File: src/rtl/irq_ctrl_if.sv
// Interrupt request / acknowledge handshake between the
// button interrupt controller and the core.
interface irq_ctrl_if;
    logic       IRQ;
    logic [4:0] IRQ_ID;
    logic       IRQ_ACK;
    logic [4:0] IRQ_ACK_ID;

    modport master (
        output IRQ,
        output IRQ_ID,
        input  IRQ_ACK,
        input  IRQ_ACK_ID
    );

    modport slave (
        input  IRQ,
        input  IRQ_ID,
        output IRQ_ACK,
        output IRQ_ACK_ID
    );
endinterface

File: src/rtl/irq_ctrl.sv
// Four-line button interrupt controller: synchronize, debounce,
// latch rising events as pending, present one at a time to the core.
module irq_ctrl #(
    parameter int unsigned DEBOUNCE_CYCLES = 4,
    parameter logic [4:0]  IRQ_ID_BASE     = 5'd16
) (
    input  logic        CLK,
    input  logic        RESN,
    input  logic [3:0]  BUTTON,
    input  logic [3:0]  ENABLE,
    irq_ctrl_if.master  bus,
    output logic [3:0]  PENDING,
    output logic [3:0]  OVERRUN
);

    typedef enum logic {
        IDLE   = 1'b0,
        ASSERT = 1'b1
    } state_t;

    localparam logic [7:0] CNT_MAX = 8'(DEBOUNCE_CYCLES - 1);

    logic [3:0] sync1;
    logic [3:0] sync2;
    logic [3:0] deb;
    logic [3:0] deb_q;
    logic [7:0] cnt [4];

    state_t     state;
    state_t     state_d;
    logic [1:0] sel;
    logic [1:0] win;
    logic       load;
    logic       ack_hit;
    logic [3:0] req;
    logic [3:0] ev;
    logic [3:0] clr;

    always_ff @(posedge CLK or negedge RESN) begin
        if (!RESN) begin
            sync1 <= '0;
            sync2 <= '0;
            deb   <= '0;
            deb_q <= '0;
            for (int i = 0; i < 4; i++) cnt[i] <= '0;
        end else begin
            sync1 <= BUTTON;
            sync2 <= sync1;
            deb_q <= deb;
            for (int i = 0; i < 4; i++) begin
                if (sync2[i] == deb[i]) begin
                    cnt[i] <= '0;
                end else if (cnt[i] == CNT_MAX) begin
                    cnt[i] <= '0;
                    deb[i] <= sync2[i];
                end else begin
                    cnt[i] <= cnt[i] + 8'd1;
                end
            end
        end
    end

    assign ev      = deb & ~deb_q & ENABLE;
    assign req     = PENDING & ENABLE;
    assign ack_hit = (state == ASSERT) && bus.IRQ_ACK
                     && (bus.IRQ_ACK_ID == bus.IRQ_ID);
    assign clr     = ack_hit ? (4'b0001 << sel) : 4'b0000;

    // Lowest enabled pending line wins.
    always_comb begin
        win = 2'd0;
        for (int i = 3; i >= 0; i--) begin
            if (req[i]) win = 2'(i);
        end
    end

    always_comb begin
        state_d = state;
        load    = 1'b0;
        unique case (state)
            IDLE: begin
                if (|req) begin
                    state_d = ASSERT;
                    load    = 1'b1;
                end
            end
            ASSERT: begin
                if (ack_hit) state_d = IDLE;
            end
            default: state_d = IDLE;
        endcase
    end

    always_ff @(posedge CLK or negedge RESN) begin
        if (!RESN) begin
            state      <= IDLE;
            sel        <= '0;
            bus.IRQ    <= 1'b0;
            bus.IRQ_ID <= '0;
            PENDING    <= '0;
            OVERRUN    <= '0;
        end else begin
            state   <= state_d;
            bus.IRQ <= (state_d == ASSERT);
            if (load) begin
                sel        <= win;
                bus.IRQ_ID <= IRQ_ID_BASE + {3'b000, win};
            end
            // A new event on a line being acknowledged keeps it pending
            // but is not an overrun.
            PENDING <= (PENDING & ~clr) | ev;
            OVERRUN <= (OVERRUN | (ev & PENDING)) & ~clr;
        end
    end

endmodule

File: src/flat_wrapper.sv
// flat-port wrapper written by rule: the top's interface ports become plain ports
module irq_ctrl_flat 
#(
    parameter int unsigned DEBOUNCE_CYCLES = 4,
    parameter logic [4:0]  IRQ_ID_BASE     = 5'd16
)
  (CLK, RESN, BUTTON, ENABLE, PENDING, OVERRUN, bus_IRQ, bus_IRQ_ID, bus_IRQ_ACK, bus_IRQ_ACK_ID);
  irq_ctrl_if bus_i ();
  input  logic CLK;
  input  logic RESN;
  input  logic [3:0] BUTTON;
  input  logic [3:0] ENABLE;
  output logic [3:0] PENDING;
  output logic [3:0] OVERRUN;
  output wire logic [$bits(bus_i.IRQ)-1:0] bus_IRQ;
  output wire logic [$bits(bus_i.IRQ_ID)-1:0] bus_IRQ_ID;
  input wire logic [$bits(bus_i.IRQ_ACK)-1:0] bus_IRQ_ACK;
  input wire logic [$bits(bus_i.IRQ_ACK_ID)-1:0] bus_IRQ_ACK_ID;
  assign bus_IRQ = bus_i.IRQ;
  assign bus_IRQ_ID = bus_i.IRQ_ID;
  assign bus_i.IRQ_ACK = bus_IRQ_ACK;
  assign bus_i.IRQ_ACK_ID = bus_IRQ_ACK_ID;
  irq_ctrl #(.DEBOUNCE_CYCLES(DEBOUNCE_CYCLES), .IRQ_ID_BASE(IRQ_ID_BASE)) u_core (.CLK(CLK), .RESN(RESN), .BUTTON(BUTTON), .ENABLE(ENABLE), .bus(bus_i), .PENDING(PENDING), .OVERRUN(OVERRUN));
endmodule
File: config.mk
export PLATFORM = ihp-sg13g2
export DESIGN_NAME = irq_ctrl_flat
export DESIGN_NICKNAME = d
export VERILOG_FILES = /design/src/rtl/irq_ctrl_if.sv /design/src/rtl/irq_ctrl.sv /design/src/flat_wrapper.sv
export SDC_FILE = /design/constraint.sdc
export NUM_CORES = 1
export LEC_CHECK = 0
export ABC_AREA = 1
export BUFFER_PORTS_ARGS = -buffer_cell sg13g2_buf_2
export CAP_MARGIN = 20
export CELL_PAD_IN_SITES_DETAIL_PLACEMENT = 1
export CELL_PAD_IN_SITES_GLOBAL_PLACEMENT = 1
export CORE_MARGIN = 20
export CORE_UTILIZATION = 46
export CTS_BUF_LIST = sg13g2_buf_8 sg13g2_buf_16
export DETAILED_ROUTE_END_ITERATION = 6
export GPL_ROUTABILITY_DRIVEN = 1
export PLACE_DENSITY = 0.85
export SYNTH_ARGS = -nofsm -noshare
export SYNTH_HDL_FRONTEND = slang
export SYNTH_SLANG_ARGS = --single-unit
export TNS_END_PERCENT = 10
File: constraint.sdc
create_clock -name CLK -period 1.1 [get_ports CLK]
set_input_delay 0.22 -clock CLK [delete_from_list [all_inputs] [get_ports CLK]]
set_output_delay 0.22 -clock CLK [all_outputs]
set_load 0.01 [all_outputs]
==> qor.csv, run 1 <==
stage,metric,value,unit
outcome,status,"finished, violations left",
outcome,failing checks,max-fanout violations,
layout,Layout Area Growth over Synthesis,24.28,%
logic_synthesis,leading post-synthesis cells by cell area,"dfrbpq_1 (62%), nand2_1 (6.8%), inv_1 (4.5%)",
logic_synthesis,register bit total from synthesis,60,
critical_path,flop2flop setup slack,0.11,ns
die,# rows,26,
global_route,first-pass GRT wire length,12610,um
cts,Clock Path Buffers,2,
critical_path,Crit Path Category,flop to flop,
power,Lkg Pwr,259.2,nW
drt,final WL,7813,um
sta,setup_tns,0,ns
cts,clock-pin slew on the worst setup and hold paths,0.03,ns
place,Inst Count DP,307,
power,VDD IR max,15.85,mV
cts,"Clk Latency, worst-skew pair",0.29,ns
logic_synthesis,multiplexer area fraction after synthesis,0.7672,%
place,Routability Congestion,0.4865,
sta,Setup-failing EPs final,0,
global_route,Metal2 Track Usage GR,16.09,%
cts,PostCTS Resize Cnt,0,
critical_path,CP Capture Type,flop,
place,pre-CTS WS,0.09424,ns
global_route,GRT Residual Overflow,0,
drt,antenna-violating nets left,0,
sta,final clock skew,0.003884,ns
cts,number of clock sinks,60,
sta,Worst Max-Slew Pin Slew,0.2303,ns
logic_synthesis,post-synth top area share,62.14,%
drt,routed len/inst,23.75,um
logic_synthesis,xor-xnor portion of the synthesized cell area,2.148,%
sta,Final period util,89.62,%
die,Die Span Y,141.4,um
drt,Residual DRC,0,
critical_path,Startpoint Class,flop,
drt,Vias,1904,
run,Max Cap Violations,0,
power,PD cells,1295,nW/um^2
layout,Finished Layout Cells,329,
sta,fin crit period,0.9858,ns
critical_path,Worst Path Max Fanout,5,
sta,FMAX,1014,MHz
logic_synthesis,main combinational cell family by area after synthesis,simple AND/OR/NAND/NOR gates,
global_route,total track usage,5.845,%
global_route,largest net degree at the start of global routing,17,
cts,Hold Buf Count CTS,0,
global_route,Metal3 Use GR,8.295,%
die,initial cell density of the core,47.75,%
sta,worst hold slack,0.01859,ns
drt,routed vias/inst,5.787,
logic_synthesis,simple-gate share of the synthesized area,25.43,%
drt,Iter 0 DRT Violations,91,
sta,headroom to the max-slew limit,90.82,%
global_route,Metal4 Use GR,0,%
sta,"Slew Viols, Final",0,
die,Chip Width,141.4,um
hold_path,Hold Path Class,primary input to flop,
sta,fin worst setup slack,0.1142,ns
global_route,busiest grt layer,Metal2,
hold_path,Min-Delay Path Depth,1,
logic_synthesis,sequential-to-total area share from yosys stat,62.14,%
drt,DRT Pass-1 Iters,4,
cts,TritonCTS buffer count,17,
cts,CTS tree,done,
logic_synthesis,Post-Synthesis Cells,271,
place,I/O Buffers,27,
global_route,antenna violations before repair,0,
cts,postcts setup bufs,0,
die,TAP cells,0,
global_route,number of global-route vias before repair,2018,
place,DP HPWL,5810,um
cts,Clk Tree Root Cell,buf_8,
logic_synthesis,post-synthesis compound-gate area fraction,4.563,%
logic_synthesis,"area leader, netlist",dfrbpq_1,
sta,unrepaired setup endpoints after global routing,false,
die,CORE AREA,9907,sq um
logic_synthesis,"Avg Cell Area, Syn",17.45,sq um
logic_synthesis,Syn. warnings,1,
critical_path,R2R cell count,5,
logic_synthesis,synth unique cells,25,
sta,max-fanout violation count,1,
critical_path,WP data required,1.27,ns
layout,n_diodes,0,
layout,nets,343,
layout,layout cell share with drive strength beyond 1,17.63,%
die,Die Footprint,20000,sq um
die,IO Pins,30,
sta,final-report hold violation count,0,
logic_synthesis,Synth Flop Type,dfrbpq_1,
cts,H-Tree Depth,4,
critical_path,WP data arrival,1.16,ns
logic_synthesis,Mapped Area,4730,sq um
==> path summary, 6_finish.rpt <==
path                                 start               to
max                         u_core.cnt[16]   u_core.cnt[23]
min                              BUTTON[0]  u_core.sync1[0]
max reg2reg                 u_core.cnt[16]   u_core.cnt[23]
min reg2reg                u_core.sync1[3]  u_core.sync2[3]
max in group asynchronous             RESN    u_core.cnt[0]
min in group asynchronous             RESN    u_core.cnt[3]
==> worst max-delay path, stage by stage, from the launching register on <==
cell and delay (ns):
dfrbpq_1 0.21, nand3_1 0.18, nor3_2 0.19, nand3_1 0.14
nand2_1 0.06, nor2b_2 0.10
==> sequential cells by signal, indices dropped and copies added (netlist names) <==
| signal | cells |
|---|---|
| u_core.OVERRUN | 4 |
| u_core.PENDING | 4 |
| u_core.bus.IRQ | 1 |
| u_core.bus.IRQ_ID | 2 |
| u_core.cnt | 32 |
| u_core.deb | 4 |
| u_core.deb_q | 4 |
| u_core.sel | 1 |
| u_core.sync1 | 4 |
| u_core.sync2 | 4 |
==> metal layers <==
| metal | wire [um] | part of all wire (%) |
|---|---|---|
| Metal2 | 4679 | 60 |
| Metal4 | 59 | 0.76 |
| Metal5 | 0 | 0 |
| Metal3 | 3074 | 39 |
==> cell type report <==
cell class,instances,area [sq um]
Clock inverter,4,21.77
Inverter,39,212.3
Multi-Input combinational cell,169,1557
Timing Repair Buffer,38,384.7
Sequential cell,60,2939
Tie cell,2,14.52
Clock buffer,17,749.3
Fill cell,634,4028
==> where the power goes <==
part	internal, mW	switching, mW
logic	0.358	0.519
registers	3.54	0.231
clock network	2.18	0.784
==> per-stage QoR <==
stage | area [sq um] | utilization, % | power [mW]
floorplan | 4737 | - | 4.274
global placement | 5091 | 51.39 | 4.607
detailed placement | 5091 | 51.39 | 4.669
CTS | 5862 | 59.18 | 7.684
global route | 5879 | 59.34 | 7.919
finish | 5879 | 59.34 | 7.613
==> synth_stat cells, types with 4 or more instances <==
cell type,n
inv_1,39
nor2_1,29
nand3_1,15
xor2_1,4
o21ai_1,10
dfrbpq_1,60
nand2b_1,5
nor3_1,16
nor3_2,6
nor2b_1,5
nand2_1,44
a21oi_1,10
nand4_1,4
==> cells in the final DEF (no fill, tap or decap), types with 3 or more instances in the layout <==
master    netlist  routed
nor2b_1         5       5
and3_1          3       3
nand3_1        15      15
nor2b_2         3       3
buf_2           0      28
o21ai_1        10      10
buf_8           0       4
inv_1          39      43
dfrbpq_1       60      60
nor2_1         29      29
a21oi_1        10      10
xor2_1          4       4
nand4_1         4       4
buf_1           2       6
nand3b_1        3       3
nand2b_1        5       5
nand2_1        44      44
nor3_1         16      16
xnor2_1         3       3
buf_16          0      16
nor3_2          6       6
==> logic make-up (layout without fill, tap and decap cells) <==
family	count (synthesis)	count (layout)
other	1	2
buffers and inverters	41	98
and+or+nand+nor	137	137
muxes	2	2
xor gates and xnor gates	7	7
DFF	60	60
AOI/OAI and AO/OA	23	23
Power figures use the tool's default switching activity.
==> run 2: changes to the inputs <==
Settings changed: CORE_UTILIZATION 46 to 50, PLACE_DENSITY 0.85 to 0.91, SKIP_LAST_GASP from default to 1.
Clock period 1.1 ns to 1.2 ns, I/O delays scaled along.
==> run 2 against run 1 <==
Against the previous run:
- the run still ends with max-fanout violations unresolved
- clock skew grew 0.012 ns
- design area increased by 0.52%
- combinational power about the same
- power is 6.7% lower
- setup slack improved by 0.022 ns
- count of clock-buffer cells in the layout did not move
- clock power down 6.8%
- global-route usage rose by 1.8 points
- sequential share of layout area decreased by 0.26 points
- critical path depth unchanged
- via count increased by 12%
- sequential power shrank 8.0%
- critical endpoint is now u_core.cnt[15]
- largest cell class unchanged
==> qor.csv, run 2 (synthesis results as in run 1) <==
stage,metric,value,unit
outcome,status,"finished, violations left",
outcome,failing checks,max-fanout violations,
drt,DRT Pass-1 Iters,4,
sta,Final period util,88.69,%
layout,Top reg by flops,u_core.cnt,
power,clock share of power,38.8,%
sta,max-fanout violation count,1,
cts,CTS tree,done,
global_route,antenna violations before repair,0,
global_route,total track usage,7.658,%
sta,Worst Max-Slew Pin Slew,0.2725,ns
run,Max Cap Violations,0,
critical_path,worst setup path startpoint,u_core.cnt[9],
layout,most frequent cells in the layout,"dfrbpq_1 (60), nand2_1 (44), inv_1 (43), nor2_1 (29), buf_2 (29)",
drt,DRT Metal2 WL,5849,um
place,I/O Buffers,27,
drt,Iter 0 DRT Violations,125,
layout,Finished Layout Cells,335,
die,IO Pins,30,
sta,unrepaired setup endpoints after global routing,false,
cts,clock-pin slew on the worst setup and hold paths,0.03,ns
critical_path,WP data required,1.38,ns
die,Chip Width,137.3,um
die,initial cell density of the core,51.62,%
cts,postcts setup bufs,0,
drt,antenna-violating nets left,0,
power,PD cells,1202,nW/um^2
place,DP HPWL,6080,um
power,power share of the sequential group,48.8,%
place,Routability Congestion,0.5333,
drt,routed vias/inst,6.352,
cts,TritonCTS buffer count,17,
place,pre-CTS WS,0.2013,ns
sta,"Slew Viols, Final",0,
drt,final WL,9886,um
hold_path,Hold Path Class,primary input to flop,
critical_path,Startpoint Class,flop,
die,Die Span Y,137.3,um
drt,routed len/inst,29.51,um
power,P_int,5.575,mW
power,switching portion of total power,21.53,%
sta,fin crit period,1.064,ns
drt,Metal4 Wirelength,318,um
critical_path,Worst Path Max Fanout,5,
layout,max FFs per register,32,
sta,headroom to the max-slew limit,89.13,%
place,Inst Count DP,311,
layout,"leading cell type in the layout, fill and taps excluded",dfrbpq_1,
sta,fin worst setup slack,0.1357,ns
drt,Vias,2128,
die,CORE AREA,9163,sq um
sta,setup_tns,0,ns
power,Lkg Pwr,211.9,nW
layout,n_diodes,0,
layout,nets,349,
global_route,GRT Residual Overflow,0,
sta,FMAX,939.6,MHz
cts,Clk Tree Root Cell,buf_8,
die,Die Footprint,18840,sq um
power,VDD IR max,11.18,mV
cts,"Clk Latency, worst-skew pair",0.30,ns
sta,final-report hold violation count,0,
critical_path,CP Capture Type,flop,
cts,Clock Path Buffers,2,
sta,Setup-failing EPs final,0,
cts,number of clock sinks,60,
critical_path,WP data arrival,1.25,ns
power,total chip power,7.105,mW
die,# rows,25,
sta,final clock skew,0.01559,ns
critical_path,Reg-to-Reg Start,u_core.cnt[9],
cts,H-Tree Depth,4,
critical_path,Crit Path Category,flop to flop,
die,TAP cells,0,
drt,WL Metal3,3717,um
drt,Residual DRC,0,
global_route,largest net degree at the start of global routing,17,
layout,Layout Area Growth over Synthesis,24.93,%
global_route,first-pass GRT wire length,15700,um
layout,layout cell share with drive strength beyond 1,17.01,%
power,combinational power share,12.3,%
power,net switching power,1.530,mW
global_route,number of global-route vias before repair,2255,
hold_path,Hold Crit Start,BUTTON[0],
drt,top routing layer in use,Metal4,
## run 2: cell count changes in the layout (fill, tap and decap cells not counted)
cell / change
buf_1: +5
buf_2: +1
buf_8: -2
dlygate4sd3_1: +2
## run 2: final cells by class
type	instances	area (sq um)
Fill cell	557	3253
Sequential cell	60	2939
Multi-Input combinational cell	169	1557
Clock buffer	17	749.3
Timing Repair Buffer	44	415.5
Inverter	39	212.3
Clock inverter	4	21.77
Tie cell	2	14.52
## run 2: path summary, 6_finish.rpt
check / endpoint / slack (ns) / cells past startpoint
max: u_core.cnt[15] / 0.14 / 5
min reg2reg: u_core.sync2[1] / 0.19 / 0
min: u_core.sync1[0] / 0.05 / 1
min in group asynchronous: u_core.cnt[23] / 0.31 / 2
max in group asynchronous: u_core.cnt[13] / 0.58 / 3
max reg2reg: u_core.cnt[15] / 0.14 / 5
## run 2: power groups by stage
stage	registers (mW)	logic [mW]	clock network (mW)
after global placement	3.45	0.761	0
after global routing	3.51	0.973	2.88
after detailed placement	3.47	0.798	0
final	3.47	0.877	2.76
after CTS	3.47	0.875	2.78
after floorplan	3.45	0.471	0
## run 2: routing by layer
layer | GRT usage (%) | vias to the layer above
Metal1 | - | 1045
Metal2 | 21.26 | 1042
Metal3 | 10.30 | 41
Metal4 | 0.5911 | 0
Metal5 | 0 | -
## run 2: what timing repair did
action | in CTS | in global routing
hold buffers | 0 | 3
gates resized for setup | 0 | 0
endpoints found under the hold margin | 0 | 3
## run 2: stage by stage
step                cell area (sq um)  hold WS, ns  util [%]
floorplan                        4737       0.1836         -
global placement                 5089       0.1839     55.54
detailed placement               5089       0.1848     55.54
CTS                              5861      0.02966     63.96
global route                     5910      0.05008     64.50
finish                           5910      0.04592     64.50
## run 2: critical path, stage by stage (launching register included)
cell	delay [ns]
dfrbpq_1	0.21
nand3_1	0.20
nor3_2	0.21
nand4_1	0.19
nand2_1	0.11
nor2b_2	0.04
